## src/rtl/wb_pkg.sv

```systemverilog
// Shared types for the writeback stage: result sources, FSM states,
// load funct3 encodings and the register-file write-port bundle.
package wb_pkg;

    localparam int XLEN_DEFAULT = 32;

    typedef logic [4:0]              arch_reg_id;
    typedef logic [XLEN_DEFAULT-1:0] arch_reg;

    typedef struct packed {
        arch_reg_id addr_rd;
        logic       write_enable;
    } reg_file_write_params_t;

    typedef enum logic [1:0] {
        WB_SRC_NONE = 2'd0,
        WB_SRC_ALU  = 2'd1,
        WB_SRC_PC4  = 2'd2,
        WB_SRC_LOAD = 2'd3
    } wb_src_t;

    typedef enum logic {
        WB_IDLE      = 1'b0,
        WB_WAIT_LOAD = 1'b1
    } wb_state_t;

    localparam logic [2:0] F3_LB  = 3'b000;
    localparam logic [2:0] F3_LH  = 3'b001;
    localparam logic [2:0] F3_LW  = 3'b010;
    localparam logic [2:0] F3_LBU = 3'b100;
    localparam logic [2:0] F3_LHU = 3'b101;

endpackage

```

## src/rtl/writeback_stage_load_extract.sv

```systemverilog
// Combinational load data extraction: selects the byte/halfword/word
// addressed inside an aligned word, extends it, and flags bad accesses.
module load_extract
    import wb_pkg::*;
#(
    parameter int XLEN = XLEN_DEFAULT
) (
    input  logic [XLEN-1:0] word_i,
    input  logic [1:0]      addr_off_i,
    input  logic [2:0]      funct3_i,
    output logic [XLEN-1:0] value_o,
    output logic            fault_o
);

    logic [7:0]  byte_sel;
    logic [15:0] half_sel;

    always_comb begin
        byte_sel = word_i[{addr_off_i, 3'b000} +: 8];
        half_sel = word_i[{addr_off_i[1], 4'b0000} +: 16];
        value_o  = '0;
        fault_o  = 1'b0;
        case (funct3_i)
            F3_LB:  value_o = {{(XLEN-8){byte_sel[7]}}, byte_sel};
            F3_LBU: value_o = {{(XLEN-8){1'b0}}, byte_sel};
            F3_LH: begin
                value_o = {{(XLEN-16){half_sel[15]}}, half_sel};
                fault_o = addr_off_i[0];
            end
            F3_LHU: begin
                value_o = {{(XLEN-16){1'b0}}, half_sel};
                fault_o = addr_off_i[0];
            end
            F3_LW: begin
                value_o = word_i;
                fault_o = |addr_off_i;
            end
            // 011 and 11x are not RV32 loads
            default: fault_o = 1'b1;
        endcase
    end

endmodule

```

## src/rtl/writeback_stage.sv

```systemverilog
// Final pipeline stage: selects ALU/PC+4/load result, waits for load data,
// drives the register-file write port and counts retired instructions.
module writeback_stage
    import wb_pkg::*;
#(
    parameter int XLEN          = XLEN_DEFAULT,
    parameter int INSTRET_WIDTH = 64
) (
    input  logic                     clock,
    input  logic                     reset,
    input  logic                     in_valid,
    output logic                     in_ready,
    input  logic [4:0]               in_rd,
    input  logic [1:0]               in_src,
    input  logic [XLEN-1:0]          in_alu_result,
    input  logic [XLEN-1:0]          in_pc_plus4,
    input  logic [2:0]               in_load_funct3,
    input  logic                     mem_rsp_valid,
    input  logic [XLEN-1:0]          mem_rsp_data,
    output logic [5:0]               write_params,
    output logic [XLEN-1:0]          data_rd,
    output logic                     load_fault,
    output logic [INSTRET_WIDTH-1:0] instret
);

    wb_state_t              state_q,    state_d;
    arch_reg_id             pend_rd_q,  pend_rd_d;
    logic [2:0]             pend_f3_q,  pend_f3_d;
    logic [1:0]             pend_off_q, pend_off_d;
    reg_file_write_params_t wp_q,       wp_d;
    logic [XLEN-1:0]        data_q,     data_d;
    logic                   fault_q,    fault_d;
    logic [INSTRET_WIDTH-1:0] instret_q, instret_d;

    logic [XLEN-1:0] ld_value;
    logic            ld_fault;

    load_extract #(.XLEN(XLEN)) u_extract (
        .word_i     (mem_rsp_data),
        .addr_off_i (pend_off_q),
        .funct3_i   (pend_f3_q),
        .value_o    (ld_value),
        .fault_o    (ld_fault)
    );

    assign in_ready     = (state_q == WB_IDLE);
    assign write_params = wp_q;
    assign data_rd      = data_q;
    assign load_fault   = fault_q;
    assign instret      = instret_q;

    always_comb begin
        state_d           = state_q;
        pend_rd_d         = pend_rd_q;
        pend_f3_d         = pend_f3_q;
        pend_off_d        = pend_off_q;
        wp_d.addr_rd      = wp_q.addr_rd;
        wp_d.write_enable = 1'b0;
        data_d            = data_q;
        fault_d           = 1'b0;
        instret_d         = instret_q;
        case (state_q)
            WB_IDLE: begin
                if (in_valid) begin
                    if (in_src == WB_SRC_LOAD) begin
                        pend_rd_d  = in_rd;
                        pend_f3_d  = in_load_funct3;
                        pend_off_d = in_alu_result[1:0];
                        state_d    = WB_WAIT_LOAD;
                    end else begin
                        case (in_src)
                            WB_SRC_ALU: data_d = in_alu_result;
                            WB_SRC_PC4: data_d = in_pc_plus4;
                            default:    data_d = '0;
                        endcase
                        wp_d.addr_rd      = in_rd;
                        wp_d.write_enable = (in_src != WB_SRC_NONE) && (in_rd != 5'd0);
                        instret_d         = instret_q + INSTRET_WIDTH'(1);
                    end
                end
            end
            WB_WAIT_LOAD: begin
                if (mem_rsp_valid) begin
                    state_d   = WB_IDLE;
                    instret_d = instret_q + INSTRET_WIDTH'(1);
                    // A faulted load retires but leaves the last write data visible
                    if (ld_fault) begin
                        fault_d = 1'b1;
                    end else begin
                        wp_d.addr_rd      = pend_rd_q;
                        wp_d.write_enable = (pend_rd_q != 5'd0);
                        data_d            = ld_value;
                    end
                end
            end
            default: state_d = WB_IDLE;
        endcase
    end

    always_ff @(posedge clock) begin
        if (reset) begin
            state_q    <= WB_IDLE;
            pend_rd_q  <= '0;
            pend_f3_q  <= '0;
            pend_off_q <= '0;
            wp_q       <= '0;
            data_q     <= '0;
            fault_q    <= 1'b0;
            instret_q  <= '0;
        end else begin
            state_q    <= state_d;
            pend_rd_q  <= pend_rd_d;
            pend_f3_q  <= pend_f3_d;
            pend_off_q <= pend_off_d;
            wp_q       <= wp_d;
            data_q     <= data_d;
            fault_q    <= fault_d;
            instret_q  <= instret_d;
        end
    end

endmodule

```

## config.mk

```make
export PLATFORM = ihp-sg13g2
export DESIGN_NAME = writeback_stage
export DESIGN_NICKNAME = d
export VERILOG_FILES = /design/src/rtl/wb_pkg.sv /design/src/rtl/writeback_stage_load_extract.sv /design/src/rtl/writeback_stage.sv
export SDC_FILE = /design/constraint.sdc
export NUM_CORES = 1
export LEC_CHECK = 0
export BUFFER_PORTS_ARGS = -buffer_cell sg13g2_buf_2
export CORE_MARGIN = 20
export CORE_UTILIZATION = 40
export DETAILED_ROUTE_END_ITERATION = 7
export PLACE_DENSITY_LB_ADDON = 0.2
export REMOVE_ABC_BUFFERS = 1
export SLEW_MARGIN = 0
export SYNTH_ARGS = -nofsm -noshare
export SYNTH_HDL_FRONTEND = slang
export SYNTH_SLANG_ARGS = --single-unit
```

## constraint.sdc

```tcl
create_clock -name clock -period 2.9 [get_ports clock]
set_input_delay 0 -clock clock [delete_from_list [all_inputs] [get_ports clock]]
set_output_delay 0 -clock clock [all_outputs]
set_load 0.01 [all_outputs]
```

==> summary.txt, run 1 <==
Setup path
  • R2R setup slack: 590 ps
  • Startpoint Class: register
  • Largest fanout on the critical path: 7
  • Worst Path Required: 3140 ps
  • Critical Path End Type: register
  • Setup CP Type: reg -> reg
  • Worst endpoint data arrival time: 2540 ps

Drt
  • Residual DRC count: 0
  • WL Metal3: 13000 um
  • Post-DR wirelength/cell: 25.5 um
  • Wire length on Metal4: 1090 um
  • Drt pass-1 iters: 4
  • Drt initial violations: 318
  • Routed Antenna Nets: 0
  • Vias: 6452
  • Via density: 5.50
  • WL Metal2: 15800 um
  • Final wirelength: 29900 um

Worst hold path
  • Hold Crit Class: in -> reg

Timing
  • Slew Limit Headroom: 82.9%
  • Final Cycle Share: 79.5%
  • Worst Tran Pin Value: 429 ps
  • Fin crit period: 2310 ps
  • TNS Setup: 0 ps
  • Final hold vios: 0
  • RSZ-0062 raised after global routing: false
  • Final setup viols: 0
  • Skew final: 5.31 ps
  • Fin. max-slew vios: 0
  • Pins over their fanout limit: 1
  • Highest Clock Rate: 434 MHz

Clock network
  • CTS buffer count: 49
  • Clk slew on worst S/H paths: 20 ps
  • Setup Buffers After CTS: 0
  • Root buffer cell: buf_8
  • TritonCTS clock tree: done
  • Clock buffer depth: 3
  • H-tree depth: 5
  • Resize count post-CTS: 0
  • CTS sink count: 114
  • Worst-Skew Late Latency: 370 ps

Placement
  • Port Buf Inserts: 213
  • DP HPWL: 22800 um
  • RePlAce Congestion: 0.579

Yosys
  • Register area share after synthesis: 48.6%
  • Seq cells post-synth: 114
  • Warnings, synthesis: 1
  • Mean area per synthesized cell: 16.3 um2
  • Ys flop type: dfrbpq_1
  • Cells after synthesis: 706
  • Library cells used by synthesis: 33
  • Synthesized area: 11500 um2

Floorplanning
  • Full die area: 43900 um2
  • Tap cells: 0
  • Total core area: 28100 um2
  • Die Height: 209 um
  • Cell row count: 44
  • Io pins: 214
  • Starting Density: 40.9%
  • Die extent in x: 209 um

GRT
  • Total grt overflow: 0
  • Initial antenna violation count: 0
  • Total GRT Usage: 9.16%
  • Vias in the first global route: 6715
  • Global-route wire length before repair: 46600 um
  • Largest net degree at the start of global routing: 17

Layout
  • N_diodes: 0
  • Share of cells above drive strength 1: 23.0%
  • Multi-input logic area: 5350 um2
  • Nets: 1272
  • Register area: 5580 um2
  • Fillers: 1487
  • Area Growth Syn to Fin: 48.7%

Pwr
  • Final Power: 4.81 mW
  • P_leak: 805 nW
  • Peak VDD IR: 4.31 mV
  • Pwr Density: 281 nW/um2

Run
  • Max Cap Viol: 0

Outcome
  • Run status: complete, but fails checks
  • Failing checks: fanout limit
## cells in the mapped netlist, drive strengths merged, types with 7 or more instances
cell type	n	area share, %
xor2	29	3.7
and4	7	0.90
or3	38	4.2
dfrbpq	114	49
nand3	26	2.1
nor2	78	4.9
nand2	75	4.8
buf	60	4.1
nand4	20	1.9
nor4	12	1.3
and2	17	1.3
xnor2	28	3.5
o21ai	15	1.2
a221oi	48	6.1
a21oi	80	6.5
inv	14	0.66
nor3	14	1.1
## cells in the final DEF (no fill, tap or decap)
cell,netlist,routed
buf_16,0,16
nor2_1,78,78
a21oi_2,3,3
nor4_1,10,10
tiehi,1,114
nor4_2,2,2
nor2b_1,5,5
nand2_1,73,73
or3_1,38,38
nand2_2,2,2
nand2b_1,6,6
and3_1,4,4
mux2_1,1,1
xor2_1,29,29
buf_8,0,33
a21o_1,5,5
and2_1,17,17
nor3_1,14,14
and4_1,6,6
nand3_1,26,26
a221oi_1,48,48
or2_1,1,1
inv_1,14,28
mux4_1,1,1
nand3b_1,1,1
xnor2_1,28,28
dfrbpq_1,114,114
buf_2,8,213
a22oi_1,6,6
dlygate4sd3_1,0,80
nand4_1,20,20
a21oi_1,77,77
o21ai_1,15,15
and4_2,1,1
buf_1,49,59
## per-stage QoR
step / cells / setup slack, ps / hold slack (ps) / utilization [%] / instance area, um2
2_1_floorplan: 759 / 959 / 49.9 / - / 11800
3_3_place_gp: 1031 / 1070 / 178 / 50.5 / 14200
3_5_place_dp: 1031 / 999 / 184 / 50.5 / 14200
4_1_cts: 1174 / 623 / 0.702 / 60.8 / 17100
5_1_grt: 1174 / 437 / 19.7 / 60.8 / 17100
6_report: 1174 / 593 / 12.6 / 60.8 / 17100
## logic make-up (layout without fill, tap and decap cells)
kind of cell	after synthesis	after routing	share of synthesized area (%)
buffers and inverters	74	429	4.77
and+or+nand+nor	304	304	24.0
other	1	114	0.0632
xor gates and xnor gates	57	57	7.20
muxes	2	2	0.490
DFF	114	114	48.6
AOI/OAI and AO/OA	154	154	14.8
## state kept, by name, summed over array words and instances, names as in the netlist
register and count:
data_rd 32, instret 64, load_fault 1, pend_f3_q 3, pend_off_q 2, pend_rd_q 5, state_q 1, write_params 6
## worst paths after layout
kind,to,depth (start not counted),startpoint
min reg2reg,data_rd[16]$_SDFFE_PP0P_,2,data_rd[16]$_SDFFE_PP0P_
max reg2reg,data_rd[4]$_SDFFE_PP0P_,9,pend_f3_q[1]$_SDFFE_PP0P_
max,data_rd[4]$_SDFFE_PP0P_,9,pend_f3_q[1]$_SDFFE_PP0P_
min,data_rd[17]$_SDFFE_PP0P_,4,in_pc_plus4[17]
## layout make-up
type	count	share of cell area [%]
Clock buffer	49	8.80
Clock inverter	14	0.446
Inverter	14	0.446
Multi-Input combinational cell	517	31.3
Sequential cell	114	32.7
Tie cell	114	4.84
Timing Repair Buffer	352	21.5
## critical path, stage by stage, from the launching register on
cell and delay [ps]:
dfrbpq_1 230, inv_1 80, nor3_1 340, buf_1 240, a21o_1 210, a221oi_1 100
dlygate4sd3_1 400, or3_1 140, dlygate4sd3_1 380, a21oi_1 60
## where the power goes
part	internal, mW	switching, mW
logic	0.169	0.157
registers	2.18	0.0140
clock network	1.65	0.644
## routing by layer
layer	global-route usage, %	up-vias	share of wire (%)
Metal2	23.2	2884	53
Metal3	14.3	150	43
Metal5	0	-	0.084
Metal1	-	3413	-
Metal4	0.171	5	3.7
## repair_timing
item	in CTS	in global routing
endpoints found under the hold margin	53	0
endpoints found under the setup margin	0	0
hold buffers	80	0
Power figures use the tool's default switching activity.
==> run 2, diff against run 1 <==
Clock period 2.9 ns to 2.4 ns, I/O delays scaled along.
==> summary.txt, run 2 (same netlist as run 1, synthesis figures left out) <==
Outcome
  • Run status: complete, but fails checks
  • Failing checks: fanout limit

Timing
  • Skew final: 9.84 ps (+4.54 ps)
  • Pins over their fanout limit: 1 (unchanged)
  • Fin. max-slew vios: 0 (unchanged)
  • Worst Tran Pin Value: 440 ps (+11.0 ps)
  • TNS Setup: 0 ps (unchanged)
  • Highest Clock Rate: 447 MHz (+3.0%)
  • Final Cycle Share: 93.3% (+14 points)
  • Final setup viols: 0 (unchanged)
  • Slew Limit Headroom: 82.5% (-0.44 points)
  • Final hold vios: 0 (unchanged)
  • RSZ-0062 raised after global routing: false
  • Fin crit period: 2240 ps (-67.5 ps)

GRT
  • Total grt overflow: 0 (unchanged)
  • Largest net degree at the start of global routing: 17 (unchanged)
  • Global-route wire length before repair: 47100 um (+1.0%)
  • Initial antenna violation count: 0 (unchanged)
  • Vias in the first global route: 6733 (+0.27%)
  • Total GRT Usage: 9.34% (+0.18 points)

Drt
  • Residual DRC count: 0 (unchanged)
  • Vias: 6440 (-0.19%)
  • Drt pass-1 iters: 4 (unchanged)
  • WL Metal3: 13000 um (+0.56%)
  • Final wirelength: 30500 um (+2.0%)
  • Highest Signal Layer: Metal4
  • Wire length on Metal4: 1130 um (+3.0%)
  • Via density: 5.47 (-0.44%)
  • Drt initial violations: 349 (+9.7%)
  • Routed Antenna Nets: 0 (unchanged)
  • WL Metal2: 16300 um (+3.2%)
  • Post-DR wirelength/cell: 25.9 um (+1.7%)

Layout
  • Most common cell after layout, fill and taps aside: buf_2
  • Nets: 1275 (+0.24%)
  • Commonest non-fill, non-tap cells in the layout: buf_2 (213), dfrbpq_1 (114), tiehi (114), dlygate4sd3_1 (80), nor2_1 (78)
  • Final instance area: 17100 um2 (+0.13%)
  • N_diodes: 0 (unchanged)
  • Area Growth Syn to Fin: 48.9%
  • Fillers: 1508 (+1.4%)
  • Max reg flops: 64 (unchanged)
  • Post-Layout Cell Count: 1177 (+0.26%)
  • Share of cells above drive strength 1: 22.9% (-0.059 points)

Setup path
  • Most Frequent Cell on Critical Path: buf_1
  • Setup CP Type: reg -> reg
  • CP top delay family: buffers and inverters
  • Worst path buffer plus inverter count: 6 (+2)
  • Startpoint Class: register
  • Worst path depth: 9 (unchanged)
  • Crit path capture: data_rd[26]$_SDFFE_PP0P_
  • Critical Path Source: state_q$_SDFF_PP0_
  • Worst R2R End: data_rd[26]$_SDFFE_PP0P_
  • Worst endpoint data arrival time: 2480 ps (-60 ps)
  • Largest fanout on the critical path: 8 (+1)
  • Crit path cell chain: buf_1, buf_1, buf_1, buf_1, a221oi_1, dlygate4sd3_1, or3_1, dlygate4sd3_1, a21oi_1
  • Worst Path Required: 2640 ps (-500 ps)
  • Critical Path End Type: register
  • R2R setup slack: 160 ps (-430 ps)
  • R2r startpoint: state_q$_SDFF_PP0_
  • CP peak stage delay: 420 ps (+20 ps)
  • Slowest cell on the critical path: dlygate4sd3_1
  • Worst r2r path cells: 9 (unchanged)

Clock network
  • H-tree depth: 5 (unchanged)
  • Root buffer cell: buf_8
  • TritonCTS clock tree: done
  • Worst-Skew Late Latency: 370 ps (about the same)
  • Clock buffer depth: 3 (unchanged)
  • Hold_buf cts: 80 (unchanged)
  • Setup Buffers After CTS: 0 (unchanged)
  • CTS sink count: 114 (unchanged)
  • Resize count post-CTS: 0 (unchanged)
  • Clk slew on worst S/H paths: 20 ps (about the same)
  • CTS buffer count: 49 (unchanged)

Floorplanning
  • Die extent in x: 209 um (unchanged)
  • Total core area: 28100 um2 (unchanged)
  • Starting Density: 40.9% (unchanged)
  • Cell row count: 44 (unchanged)
  • Die Height: 209 um (unchanged)
  • Io pins: 214 (unchanged)
  • Full die area: 43900 um2 (unchanged)
  • Tap cells: 0 (unchanged)

Placement
  • DP HPWL: 22900 um (+0.14%)
  • Cells after DPL: 1034 (+0.29%)
  • RePlAce Congestion: 0.581 (+0.31%)
  • Placed Area: 14200 um2 (+0.15%)
  • Port Buf Inserts: 213 (unchanged)

Run
  • Max Cap Viol: 0 (unchanged)

Pwr
  • Peak VDD IR: 11.4 mV (+170%)
  • Pwr Density: 339 nW/um2 (+21%)
  • P_leak: 802 nW (-0.30%)

Worst hold path
  • Hold Crit Class: in -> reg
[run 2: tightest hold or removal path, cell delays in order]
cell and delay (ps):
buf_2 60, a221oi_1 120, or3_1 110, a21oi_1 60
[run 2: where the power goes]
part / total, mW / internal (mW) / switching [mW]
clock: 2.77 / 1.99 / 0.776
sequential: 2.65 / 2.63 / 0.0178
combinational: 0.393 / 0.202 / 0.191
total: 5.81 / 4.82 / 0.984
[run 2: routing by layer]
layer | up-vias | GRT usage, %
Metal5 | - | 0
Metal4 | 0 | 0.301
Metal3 | 142 | 14.3
Metal2 | 2876 | 23.9
Metal1 | 3422 | -
[run 2: final cells by class]
class	instances	area, um2	share of cell area, %
Sequential cell	114	5580	32.6
Timing Repair Buffer	355	3690	21.6
Inverter	14	76.2	0.445
Tie cell	114	827	4.84
Clock buffer	49	1500	8.79
Multi-Input combinational cell	517	5350	31.3
Clock inverter	14	76.2	0.445
[run 2: worst min-delay path by stage]
stage / startpoint / to / slack [ps] / depth (start not counted)
finish: in_pc_plus4[5] / data_rd[5]$_SDFFE_PP0P_ / 20 / 4
global placement: in_load_funct3[1] / pend_f3_q[1]$_SDFFE_PP0P_ / 170 / 3
global route: in_pc_plus4[13] / data_rd[13]$_SDFFE_PP0P_ / 20 / 4
floorplan: reset / instret[45]$_SDFFE_PP0P_ / 50 / 1
detailed placement: in_load_funct3[1] / pend_f3_q[1]$_SDFFE_PP0P_ / 180 / 3
CTS: in_pc_plus4[5] / data_rd[5]$_SDFFE_PP0P_ / 7 / 4
[run 2: per-stage QoR]
stage | utilization [%] | power, mW | setup WS (ps) | hold slack, ps
after CTS | 60.9 | 5.84 | 287 | 7.04
final | 60.9 | 5.81 | 161 | 17.1
after global routing | 60.9 | 6.00 | 27.3 | 15.1
after detailed placement | 50.6 | 2.97 | 639 | 179
after floorplan | - | 2.79 | 459 | 49.9
after global placement | 50.6 | 2.96 | 746 | 174
==> run 3, diff against run 2 <==
Settings changed: GPL_ROUTABILITY_DRIVEN set to 0, PLACE_DENSITY set to 0.67, PLACE_DENSITY_LB_ADDON 0.2 to not set.
Clock period 2.4 ns to 1.9 ns, I/O delays scaled along.
==> summary.txt, run 3 (same netlist as run 1, synthesis figures left out) <==
Setup path
  • CP top delay family: buffers and inverters
  • Most Frequent Cell on Critical Path: dlygate4sd3_1
  • Worst endpoint data arrival time: 2060 ps (-420 ps)
  • Worst r2r path cells: 7 (-2)
  • Crit path cell chain: buf_2, buf_1, a221oi_1, dlygate4sd3_1, or3_1, dlygate4sd3_1, a21oi_1
  • Setup CP Type: reg -> reg
  • Worst path buffer plus inverter count: 4 (-2)
  • Startpoint Class: register
  • Slowest cell on the critical path: dlygate4sd3_1
  • CP peak stage delay: 410 ps (about the same)
  • Largest fanout on the critical path: 8 (unchanged)
  • Critical Path End Type: register
  • Worst path depth: 7 (-2)
  • Worst Path Required: 2140 ps (-500 ps)

Timing
  • Final setup viols: 0 (unchanged)
  • Slew Limit Headroom: 85.6% (+3.1 points)
  • Skew final: 7.70 ps (-2.15 ps)
  • RSZ-0062 raised after global routing: false
  • Pins over their fanout limit: 1 (unchanged)
  • Fin. max-slew vios: 0 (unchanged)
  • Worst Tran Pin Value: 361 ps (-78.7 ps)
  • Worst hold slack: -4.22 ps (-21.4 ps)
  • Final hold vios: 1 (+1)
  • Highest Clock Rate: 549 MHz (+23%)
  • Final Cycle Share: 95.8% (+2.5 points)
  • Fin crit period: 1820 ps (-418 ps)
  • Final worst slack: 79.0 ps (-81.8 ps)

Drt
  • Vias: 6494 (+0.84%)
  • Routed Antenna Nets: 0 (unchanged)
  • Drt initial violations: 334 (-4.3%)
  • Final wirelength: 31000 um (+1.7%)
  • Residual DRC count: 0 (unchanged)
  • Post-DR wirelength/cell: 26.2 um (+1.1%)
  • Via density: 5.48 (+0.24%)
  • Drt pass-1 iters: 5 (+1)

GRT
  • Largest net degree at the start of global routing: 17 (unchanged)
  • Initial antenna violation count: 0 (unchanged)
  • Total grt overflow: 0 (unchanged)
  • Vias in the first global route: 6780 (+0.70%)
  • Total GRT Usage: 9.44% (+0.10 points)
  • Global-route wire length before repair: 47800 um (+1.5%)

Clock network
  • CTS sink count: 114 (unchanged)
  • H-tree depth: 5 (unchanged)
  • CTS buffer count: 49 (unchanged)
  • TritonCTS clock tree: done
  • Clock buffer depth: 3 (unchanged)
  • Root buffer cell: buf_8
  • Worst-Skew Late Latency: 370 ps (about the same)
  • Clk slew on worst S/H paths: 20 ps (about the same)

Layout
  • N_diodes: 0 (unchanged)
  • Most common cell after layout, fill and taps aside: buf_2
  • Register area: 5580 um2 (unchanged)
  • Final instance area: 17200 um2 (+0.56%)
  • Area Growth Syn to Fin: 49.7%
  • Nets: 1282 (+0.55%)
  • Commonest non-fill, non-tap cells in the layout: buf_2 (220), dfrbpq_1 (114), tiehi (114), dlygate4sd3_1 (79), nor2_1 (78)
  • Fillers: 1530 (+1.5%)
  • Multi-input logic area: 5380 um2 (+0.47%)
  • Share of cells above drive strength 1: 23.8% (+0.88 points)
  • Max reg flops: 64 (unchanged)

Floorplanning
  • Full die area: 43900 um2 (unchanged)
  • Die extent in x: 209 um (unchanged)
  • Io pins: 214 (unchanged)
  • Tap cells: 0 (unchanged)
  • Total core area: 28100 um2 (unchanged)
  • Starting Density: 40.9% (unchanged)
  • Die Height: 209 um (unchanged)
  • Cell row count: 44 (unchanged)

Placement
  • Place WS: 220 ps (-419 ps)
  • DP HPWL: 23600 um (+3.2%)
  • Port Buf Inserts: 213 (unchanged)
  • Placed Area: 14300 um2 (+0.52%)

Pwr
  • Final Power: 7.35 mW (+27%)
  • P_leak: 787 nW (-1.9%)
  • Pwr Density: 427 nW/um2 (+26%)
  • Peak VDD IR: 13.0 mV (+14%)

Outcome
  • Run status: complete, but fails checks
  • Failing checks: hold timing, fanout limit

Worst hold path
  • Worst Hold Depth: 4 (unchanged)
  • Hold Crit Class: in -> reg

Run
  • Max Cap Viol: 0 (unchanged)
==> run 3: timing repair <==
action                                  CTS  global route
hold buffers                             79             0
hold endpoints to repair                 56             0
endpoints found under the setup margin    0            23
setup buffers                             0             1
resized for setup                         0             7
==> run 3: routing by layer <==
| metal | global-route usage [%] | vias to the layer above | wire length, um |
|---|---|---|---|
| Metal2 | 24.5 | 2914 | 16900 |
| Metal3 | 14.3 | 143 | 13000 |
| Metal1 | - | 3435 | - |
| Metal4 | 0.151 | 2 | 1020 |
| Metal5 | 0 | - | 20 |
==> run 3: layout make-up <==
class,instances,area share (%)
multi-input combinational,517,31.2
timing repair buffer,362,21.9
clock buffer,49,8.74
tie,114,4.81
inverter,14,0.443
clock inverter,14,0.443
sequential,114,32.5
==> run 3: path summary, 6_finish.rpt <==
check	slack (ps)	to	from
max reg2reg	80	data_rd[8]$_SDFFE_PP0P_	state_q$_SDFF_PP0_
min reg2reg	290	write_params[3]$_SDFFE_PP0P_	write_params[3]$_SDFFE_PP0P_
max	80	data_rd[8]$_SDFFE_PP0P_	state_q$_SDFF_PP0_
min	-4	data_rd[1]$_SDFFE_PP0P_	in_pc_plus4[1]
==> run 3: worst min-delay path: cells and delay by family <==
family	cells	cell delay, ps
buffers and inverters	1	60
AND/OR/NAND/NOR	1	100
AO/OA/AOI/OAI	2	160
==> run 3: where the power goes <==
part	internal [mW]	switching, mW
Sequential	3.32	0.0228
Clock	2.51	0.984
Combinational	0.267	0.244
Total	6.10	1.25
==> run 3: through the flow <==
stage | setup TNS, ps | std cells | utilization (%) | hold slack (ps)
final | 0 | 1184 | 61.2 | -4.22
after global placement | 0 | 1041 | 50.9 | 179
after floorplan | -1320 | 759 | - | 49.9
after CTS | 0 | 1183 | 61.1 | 1.10
after global routing | 0 | 1184 | 61.2 | 8.57
after detailed placement | 0 | 1041 | 50.9 | 181
